### config.mk
export PLATFORM = ihp-sg13g2
export DESIGN_NAME = hazard_ctrl
export DESIGN_NICKNAME = d
export VERILOG_FILES = /design/src/rtl/pipe_pkg.sv /design/src/rtl/md_busy_counter.sv /design/src/rtl/hazard_ctrl.sv
export SDC_FILE = /design/constraint.sdc
export NUM_CORES = 1
export LEC_CHECK = 0
export BUFFER_PORTS_ARGS = -buffer_cell sg13g2_buf_2
export CELL_PAD_IN_SITES_DETAIL_PLACEMENT = 1
export CELL_PAD_IN_SITES_GLOBAL_PLACEMENT = 2
export CORE_ASPECT_RATIO = 1.4
export CORE_MARGIN = 20
export CORE_UTILIZATION = 31
export CTS_BUF_LIST = sg13g2_buf_16
export DETAILED_ROUTE_END_ITERATION = 6
export PLACE_DENSITY_LB_ADDON = 0.1
export SLEW_MARGIN = 10
export SYNTH_ARGS = -nofsm -noshare
export SYNTH_HDL_FRONTEND = slang
export SYNTH_HIERARCHICAL = 1
export SYNTH_SLANG_ARGS = --single-unit
### constraint.sdc
create_clock -name clock -period 1.67 [get_ports clock]
set_clock_uncertainty 0.15 [all_clocks]
set_input_delay 0.167 -clock clock [delete_from_list [all_inputs] [get_ports clock]]
set_output_delay 0.167 -clock clock [all_outputs]
set_load 0.005 [all_outputs]
### src/rtl/pipe_pkg.sv
// Shared pipeline-control types and constants for the hazard/sequencing logic.
package pipe_pkg;

  typedef enum logic [1:0] {RUN, MD_BUSY, EXC, ERET} hz_state_t;

  localparam logic [4:0]  EXC_RI  = 5'd10;
  localparam logic [4:0]  EXC_OV  = 5'd12;
  localparam logic [4:0]  EXC_DZ  = 5'd13;
  localparam logic [4:0]  EXC_SYS = 5'd8;
  localparam logic [4:0]  EXC_BP  = 5'd9;

  localparam logic [31:0] EXC_VECTOR_DEFAULT = 32'h0000_F000;
  localparam int          CNT_W              = 6;

  // Break is the lowest priority, so it is implied when nothing else is set.
  function automatic logic [4:0] exc_prio(input logic ri, input logic ov,
                                          input logic dz, input logic sys);
    if (ri)       return EXC_RI;
    else if (ov)  return EXC_OV;
    else if (dz)  return EXC_DZ;
    else if (sys) return EXC_SYS;
    else          return EXC_BP;
  endfunction

endpackage

### src/rtl/md_busy_counter.sv
// Loadable down-counter tracking the remaining busy cycles of the HI/LO unit.
module md_busy_counter
  import pipe_pkg::*;
#(
  parameter int W = CNT_W
) (
  input  logic         clock,
  input  logic         reset,
  input  logic         load,
  input  logic         abort,
  input  logic         dec,
  input  logic [W-1:0] load_val,
  output logic [W-1:0] cnt,
  output logic         zero
);

  logic [W-1:0] cnt_q, cnt_d;

  always_comb begin
    cnt_d = cnt_q;
    if (abort)                    cnt_d = '0;
    else if (load)                cnt_d = load_val;
    else if (dec && cnt_q != '0)  cnt_d = cnt_q - 1'b1;
  end

  always_ff @(posedge clock or negedge reset) begin
    if (!reset) cnt_q <= '0;
    else        cnt_q <= cnt_d;
  end

  assign cnt  = cnt_q;
  assign zero = (cnt_q == '0);

endmodule

### src/rtl/hazard_ctrl.sv
// Stall/flush sequencer: load-use bubbles, mult/div busy holds, and
// exception / eret recovery with PC redirect.
module hazard_ctrl
  import pipe_pkg::*;
#(
  parameter int          MUL_LAT    = 4,
  parameter int          DIV_LAT    = 32,
  parameter logic [31:0] EXC_VECTOR = EXC_VECTOR_DEFAULT
) (
  input  logic        clock,
  input  logic        reset,
  input  logic [4:0]  ID_rs,
  input  logic [4:0]  ID_rt,
  input  logic        ID_use_rs,
  input  logic        ID_use_rt,
  input  logic        ID_hilo_use,
  input  logic        ID_EX_MemIOtoReg,
  input  logic [4:0]  ID_EX_waddr,
  input  logic        EX_md_start,
  input  logic        EX_md_is_div,
  input  logic        WB_Overflow,
  input  logic        WB_Divide_zero,
  input  logic        WB_Syscall,
  input  logic        WB_Break,
  input  logic        WB_Reserved_instruction,
  input  logic        WB_Eret,
  input  logic [31:0] WB_PC,
  input  logic [31:0] cp0_epc,
  output logic        pc_stall,
  output logic        IF_ID_stall,
  output logic        ID_EX_flush,
  output logic        IF_ID_flush,
  output logic        EX_MEM_flush,
  output logic        MEM_WB_flush,
  output logic        redirect_valid,
  output logic [31:0] redirect_pc,
  output logic        cp0_exc_we,
  output logic [4:0]  exc_code,
  output logic [31:0] epc_value,
  output logic        md_busy
);

  hz_state_t        state_q, state_d;
  logic             flush_q, flush_d;
  logic             exc_we_q, exc_we_d;
  logic [4:0]       exc_code_q, exc_code_d;
  logic [31:0]      epc_q, epc_d;
  logic [31:0]      rpc_q, rpc_d;
  logic             cnt_load, cnt_abort, cnt_dec, cnt_zero;
  logic [CNT_W-1:0] cnt_val, cnt;
  logic             exc_any, md_go, front_en, load_use, hilo_hold, hold;

  assign exc_any = WB_Overflow | WB_Divide_zero | WB_Syscall | WB_Break |
                   WB_Reserved_instruction;
  assign md_go   = EX_md_start & ~(EX_md_is_div & WB_Divide_zero);
  assign cnt_dec = (state_q == MD_BUSY);

  md_busy_counter #(.W(CNT_W)) u_cnt (
    .clock    (clock),
    .reset    (reset),
    .load     (cnt_load),
    .abort    (cnt_abort),
    .dec      (cnt_dec),
    .load_val (cnt_val),
    .cnt      (cnt),
    .zero     (cnt_zero)
  );

  always_comb begin
    state_d    = state_q;
    flush_d    = 1'b0;
    exc_we_d   = 1'b0;
    exc_code_d = exc_code_q;
    epc_d      = epc_q;
    rpc_d      = rpc_q;
    cnt_load   = 1'b0;
    cnt_abort  = 1'b0;
    cnt_val    = EX_md_is_div ? CNT_W'(DIV_LAT - 1) : CNT_W'(MUL_LAT - 1);
    case (state_q)
      RUN, MD_BUSY: begin
        if (exc_any) begin
          state_d    = EXC;
          cnt_abort  = 1'b1;
          flush_d    = 1'b1;
          exc_we_d   = 1'b1;
          exc_code_d = exc_prio(WB_Reserved_instruction, WB_Overflow,
                                WB_Divide_zero, WB_Syscall);
          epc_d      = WB_PC;
          rpc_d      = EXC_VECTOR;
        end else if (WB_Eret) begin
          state_d   = ERET;
          cnt_abort = 1'b1;
          flush_d   = 1'b1;
          rpc_d     = cp0_epc;
        end else if (md_go) begin
          state_d  = MD_BUSY;
          cnt_load = 1'b1;
        end else if (state_q == MD_BUSY && cnt_zero) begin
          state_d = RUN;
        end
      end
      // Recovery cycles: anything in flight belongs to flushed instructions.
      default: state_d = RUN;
    endcase
  end

  always_ff @(posedge clock or negedge reset) begin
    if (!reset) begin
      state_q    <= RUN;
      flush_q    <= 1'b0;
      exc_we_q   <= 1'b0;
      exc_code_q <= '0;
      epc_q      <= '0;
      rpc_q      <= '0;
    end else begin
      state_q    <= state_d;
      flush_q    <= flush_d;
      exc_we_q   <= exc_we_d;
      exc_code_q <= exc_code_d;
      epc_q      <= epc_d;
      rpc_q      <= rpc_d;
    end
  end

  // Stalls are combinational but forced low while reset is held.
  assign front_en  = reset & ((state_q == RUN) | (state_q == MD_BUSY));
  assign load_use  = ID_EX_MemIOtoReg & (ID_EX_waddr != 5'd0) &
                     ((ID_use_rs & (ID_rs == ID_EX_waddr)) |
                      (ID_use_rt & (ID_rt == ID_EX_waddr)));
  assign hilo_hold = (state_q == MD_BUSY) & ID_hilo_use;
  assign hold      = front_en & (load_use | hilo_hold);

  assign md_busy        = (state_q == MD_BUSY);
  assign pc_stall       = hold;
  assign IF_ID_stall    = hold;
  assign ID_EX_flush    = hold | flush_q;
  assign IF_ID_flush    = flush_q;
  assign EX_MEM_flush   = flush_q;
  assign MEM_WB_flush   = flush_q;
  assign redirect_valid = flush_q;
  assign redirect_pc    = rpc_q;
  assign cp0_exc_we     = exc_we_q;
  assign exc_code       = exc_code_q;
  assign epc_value      = epc_q;

endmodule

==> impl_metrics.py, run 1 <==
metrics = {
    "grt": {
        "grt_pass1_wl_mm": 25.5,
        "overflow": 0,
        "grt_pass1_vias": 3440,
        "antenna_found_initial": 0,
        "grt_usage": 0.0706,
        "grt_max_degree": 17,
    },
    "logic_synthesis": {
        "synthesis.area_um2": 6240,
        "synth-seq-cells": 78,
        "avgSynthCellArea_um2": 19.6,
        "yosys_warnings": 4,
        "synth.most_common_cell": "dfrbpq_1",
        "yosysTopAreaCell": "dfrbpq_1",
        "synthDistinctLibCells": 33,
        "synthFlopType": "dfrbpq_1",
        "yosys-top-cells-area": "dfrbpq_1 (61%), mux2_1 (10%), o21ai_1 (4.8%)",
        "ys_seq_area_frac": 0.612,
        "synth_cells": 318,
        "synth_common_cells": "dfrbpq_1 (78), inv_1 (49), mux2_1 (35)",
        "synth_top_area_share": 0.612,
    },
    "worst_setup_path": {
        "path_delay_family": "buffers and inverters",
        "regToRegEndpoint": "u_cnt/cnt[2]",
        "rr_startpoint": "state_q[1]",
        "worstPathRequired_ns": 1.61,
        "max_stage_delay_ns": 0.19,
        "rrSetupSlack_ns": 0.18,
        "slowest_stage": "dfrbpq_1",
        "path_class": "register to register",
        "critPathLaunchType": "register",
        "crit_chain": "inv_1 -> nand3_1 -> nor3_1 -> buf_1 -> buf_1 -> a21oi_1 -> nand3_1 -> nand3_1",
        "end_kind": "register",
        "arrival_ns": 1.43,
        "critPathBufInv": 3,
        "crit_top_cell": "nand3_1",
        "rr_worst_depth": 8,
        "crit_path_max_fanout": 8,
    },
    "route": {
        "drt_iter0_drc": 66,
        "drt-total-wl_mm": 17.3,
        "vias": 3056,
        "final_antenna_net_count": 0,
        "drcViolationCount": 0,
        "dr.pass1.iters": 4,
        "detail_route.wl_per_cell_um": 29.0,
        "viasPerCell": 5.14,
    },
    "floorplanning": {
        "dieArea_um2": 33300,
        "dieWidth_um": 160,
        "start_util": 0.321,
        "fp-row-count": 43,
        "tap_cells": 0,
        "io_pins": 171,
        "chipHeight_um": 208,
        "core_um2": 19400,
    },
    "sta": {
        "maxSlewViolCount": 0,
        "finalSetupViolations": 0,
        "min_period_over_period": 0.893,
        "fmax_ghz": 0.670,
        "worst_pin_slew_ns": 0.245,
        "drv_fanout": 1,
        "grt_setup_unrepaired": "false",
        "setup_ws_ns": 0.178,
        "slew_headroom": 0.902,
        "fin_crit_ns": 1.49,
        "finalHoldViolations": 0,
    },
    "clock_tree": {
        "clk_pin_slew_ns": 0.02,
        "root_buffer": "buf_16",
        "cts-buffers-inserted": 17,
        "h-tree-depth": 4,
        "max-clock-path-buffers": 2,
        "clk_latency_ns": 0.21,
        "clock-sinks": 78,
        "cts_tree": "built",
        "cts.repair.resized": 0,
    },
    "power_and_ir_drop": {
        "p_comb_frac": 0.118,
        "p_switching_w": 0.000942,
        "powerDensity_nw_per_um2": 567,
        "clkPwrFrac": 0.374,
        "intPower_w": 0.00459,
        "sequentialPowerShare": 0.508,
        "leakagePower_nw": 634,
        "power.total_w": 0.00553,
        "peakVddDrop_mv": 8.27,
        "swShare": 0.170,
    },
    "run_status": {
        "violations": "fanout limit",
        "status": "finished with violations",
    },
    "worst_hold_path": {
        "hold_start": "WB_Eret",
        "hp-class": "input port to register",
        "hold_depth": 3,
        "hold_path_end": "state_q[0]",
    },
    "finish": {
        "num_antenna_cells": 0,
        "finalNonFillerCells": 595,
        "nNetsFinal": 688,
        "post-route-util": 0.502,
        "synthToLayoutAreaGrowth_pct": 56.2,
        "layout-drive-gt1-share": 0.328,
    },
    "placed_design": {
        "post-dp-hpwl_mm": 13.3,
        "port_buffers": 169,
        "place_congestion": 0.554,
        "placed_cells": 510,
        "dp_slack_ns": -0.0267,
    },
    "flow_run": {
        "maxCapViolCount": 0,
    },
}
[area by class of cell]
cell class	count	area, um^2
repair buffers	273	2900
fillers	1279	9670
clock buffers	17	771
inverters	50	274
flip-flops and latches	78	3820
tie cells	4	29.0
multi-input cells	171	1950
clock inverters	2	10.9
[tightest hold or removal path, cell delays in order]
cell and delay [ns]:
buf_2 0.08, a21oi_1 0.05, a21oi_1 0.06
[routing by layer]
metal | vias to the layer above | global-route usage | wire (um) | part of all wire
Metal5 | - | 0 | 0 | 0
Metal4 | 0 | 0 | 77 | 0.0045
Metal3 | 20 | 0.107 | 7420 | 0.43
Metal2 | 1378 | 0.185 | 9760 | 0.57
Metal1 | 1658 | - | - | -
[cell families (layout without fill, tap and decap cells)]
group,after synthesis,count (layout),synth area share
xor gates and xnor gates,10,10,0.0233
AOI/OAI and AO/OA,48,48,0.0735
buffers and inverters,67,342,0.0735
and+or+nand+nor,78,78,0.114
other,2,4,0.00233
muxes,35,35,0.102
DFF,78,78,0.612
[state kept, by name (all words and copies together) (netlist names)]
register	count
redirect_pc	32
u_cnt/cnt	6
exc_code	4
EX_MEM_flush	1
state_q	2
epc_value	32
cp0_exc_we	1
[metrics by stage]
stage	hold slack (ns)	TNS [ns]	cell area, um^2
final	0.0194	0	9750
after global routing	0.0497	0	9750
after CTS	0.00832	0	9750
after detailed placement	0.138	-0.0267	7890
after global placement	0.135	0	7890
after floorplan	0.113	0	6260
[power groups by stage]
| stage | Clock [W] | Combinational, W | Sequential [W] |
|---|---|---|---|
| 2_1_floorplan | 0 | 0.000255 | 0.00281 |
| 5_1_grt | 0.00217 | 0.000718 | 0.00283 |
| 3_3_place_gp | 0 | 0.000560 | 0.00282 |
| 6_report | 0.00207 | 0.000654 | 0.00281 |
| 3_5_place_dp | 0 | 0.000563 | 0.00282 |
| 4_1_cts | 0.00210 | 0.000663 | 0.00281 |
[layout by cell type (no fill, tap or decap), types with 4 or more instances in the layout]
cell type	netlist	routed
buf_2	5	171
dfrbpq_1	78	78
dlygate4sd3_1	0	66
inv_1	49	51
mux2_1	35	35
buf_1	6	35
o21ai_1	33	33
nand2_1	33	33
buf_16	0	17
xor2_1	8	8
a22oi_1	7	7
nand3_1	6	6
nor2_1	6	6
a21oi_1	6	6
nor4_1	5	5
nor3_1	5	5
nor2b_1	4	4
nand4_1	4	4
[worst max path at each step]
stage,slack (ns),to,from,cells past startpoint
after floorplan,0.14,u_cnt/cnt[1],WB_Reserved_instruction,9
after global placement,0.06,u_cnt/cnt[2],WB_Reserved_instruction,9
after detailed placement,-0.03,u_cnt/cnt[2],WB_Reserved_instruction,9
after CTS,0.14,u_cnt/cnt[2],state_q[1],8
after global routing,0.04,u_cnt/cnt[2],state_q[1],8
final,0.18,u_cnt/cnt[2],state_q[1],8
[timing repair]
item	4_1_cts	5_1_grt
hold buffers	66	0
endpoints found under the hold margin	66	0
setup buffers	0	0
Note: power is estimated with default switching activity, not from simulation.
==> run 2, diff against run 1 <==
--- a/config.mk
+++ b/config.mk
@@ -13,6 +13,7 @@
 export CORE_UTILIZATION = 31
 export CTS_BUF_LIST = sg13g2_buf_16
 export DETAILED_ROUTE_END_ITERATION = 6
+export GPL_TIMING_DRIVEN = 0
 export PLACE_DENSITY_LB_ADDON = 0.1
 export SLEW_MARGIN = 10
 export SYNTH_ARGS = -nofsm -noshare
==> impl_metrics.py, run 2 (same netlist as run 1, synthesis figures left out) <==
metrics = {
    "clock_tree": {
        "clk_latency_ns": 0.21,
        "clock-sinks": 78,
        "max-clock-path-buffers": 2,
        "clk_pin_slew_ns": 0.02,
        "root_buffer": "buf_16",
        "cts_tree": "built",
        "cts-buffers-inserted": 17,
        "h-tree-depth": 4,
    },
    "worst_setup_path": {
        "end_kind": "register",
        "arrival_ns": 1.51,
        "critPathLaunchType": "register",
        "rr_startpoint": "state_q[1]",
        "regToRegEndpoint": "u_cnt/cnt[2]",
        "slowest_stage": "dfrbpq_1",
        "crit_path_max_fanout": 8,
        "crit_chain": "inv_2 -> nand2_1 -> nor2b_2 -> inv_2 -> buf_2 -> buf_4 -> nor4_1 -> a22oi_1 -> buf_4 -> or2_2 -> nand3_1",
        "worstPathRequired_ns": 1.61,
        "path_class": "register to register",
        "rr_worst_depth": 11,
        "max_stage_delay_ns": 0.21,
        "crit_start": "state_q[1]",
        "crit_end": "u_cnt/cnt[2]",
        "rrSetupSlack_ns": 0.1,
    },
    "flow_run": {
        "maxCapViolCount": 0,
    },
    "route": {
        "drt-total-wl_mm": 18.0,
        "drcViolationCount": 0,
        "final_antenna_net_count": 0,
        "drt_iter0_drc": 77,
        "vias": 3141,
        "viasPerCell": 5.22,
        "dr.pass1.iters": 4,
        "detail_route.wl_per_cell_um": 29.9,
    },
    "floorplanning": {
        "dieWidth_um": 160,
        "tap_cells": 0,
        "chipHeight_um": 208,
        "dieArea_um2": 33300,
        "start_util": 0.321,
        "fp-row-count": 43,
        "core_um2": 19400,
        "io_pins": 171,
    },
    "sta": {
        "finalSetupViolations": 0,
        "grt_setup_unrepaired": "false",
        "slew_headroom": 0.903,
        "fin_crit_ns": 1.57,
        "worst_pin_slew_ns": 0.243,
        "drv_fanout": 1,
        "finalHoldViolations": 0,
        "maxSlewViolCount": 0,
        "fmax_ghz": 0.637,
        "min_period_over_period": 0.940,
    },
    "power_and_ir_drop": {
        "peakVddDrop_mv": 7.81,
        "powerDensity_nw_per_um2": 565,
        "leakagePower_nw": 634,
        "power.total_w": 0.00558,
    },
    "finish": {
        "layout-drive-gt1-share": 0.344,
        "final_cell_mix": "buf_2 (174), dfrbpq_1 (78), dlygate4sd3_1 (66), inv_1 (50), mux2_1 (35)",
        "nNetsFinal": 695,
        "post-route-util": 0.508,
        "final_common_cell": "buf_2",
        "num_antenna_cells": 0,
        "synthToLayoutAreaGrowth_pct": 58.2,
    },
    "grt": {
        "grt_use_metal3": 0.114,
        "grtUsagemetal4": 0,
        "grt_usage": 0.0746,
        "antenna_found_initial": 0,
        "grt_pass1_vias": 3581,
        "busiest_layer": "Metal2",
        "overflow": 0,
        "use_metal2": 0.194,
        "grt_pass1_wl_mm": 26.9,
        "grt_max_degree": 17,
    },
    "placed_design": {
        "port_buffers": 169,
        "post-dp-hpwl_mm": 13.5,
        "place_congestion": 0.560,
    },
    "run_status": {
        "status": "finished with violations",
        "violations": "fanout limit",
    },
    "worst_hold_path": {
        "hp-class": "input port to register",
    },
}
[run 2: critical path: cells and delay by family (launching register included)]
kind                   cells  cell delay (ns)
AO/OA/AOI/OAI              1             0.14
flip-flops                 1             0.21
AND/OR/NAND/NOR            5             0.50
buffers and inverters      5             0.43
[run 2: metrics by stage]
stage	hold WS [ns]	worst slack [ns]	area (um^2)	TNS (ns)	std cells
floorplan	0.113	0.138	6260	0	320
global placement	0.134	-0.351	7790	-1.54	489
detailed placement	0.142	-0.384	7990	-1.81	516
CTS	0.00484	0.0623	9870	0	602
global route	0.0300	0.00523	9880	0	602
finish	0.0191	0.0999	9880	0	602
[run 2: repair_timing]
item	in CTS	in global routing
pin swaps	0	1
endpoints found under the setup margin	3	5
endpoints found under the hold margin	66	0
setup buffers	2	0
gates resized for setup	3	1
hold buffers	66	0
[run 2: how the worst min path moves through the flow]
stage	from	endpoint	slack, ns	depth (start not counted)
after detailed placement	redirect_pc[10]	redirect_pc[10]	0.14	2
after CTS	WB_Eret	state_q[0]	0.005	3
after floorplan	reset	EX_MEM_flush	0.11	0
after global routing	EX_md_is_div	u_cnt/cnt[4]	0.03	3
after global placement	redirect_pc[14]	redirect_pc[14]	0.13	2
final	EX_md_is_div	u_cnt/cnt[4]	0.02	3
[run 2: cell type report]
class / count / area [um^2]
fillers: 1249 / 9550
flip-flops and latches: 78 / 3820
repair buffers: 263 / 2830
multi-input cells: 171 / 1960
clock buffers: 17 / 771
inverters: 50 / 276
plain buffers: 17 / 185
tie cells: 4 / 29.0
clock inverters: 2 / 10.9
[run 2: power by group]
| part | switching, W | internal, W |
|---|---|---|
| Sequential | 0.0000716 | 0.00273 |
| Combinational | 0.000282 | 0.000411 |
| Clock | 0.000608 | 0.00147 |
[run 2: per-layer routing]
layer	wire [um]	up-vias
Metal1	-	1679
Metal2	10000	1425
Metal3	7760	37
Metal4	209	0
Metal5	0	-
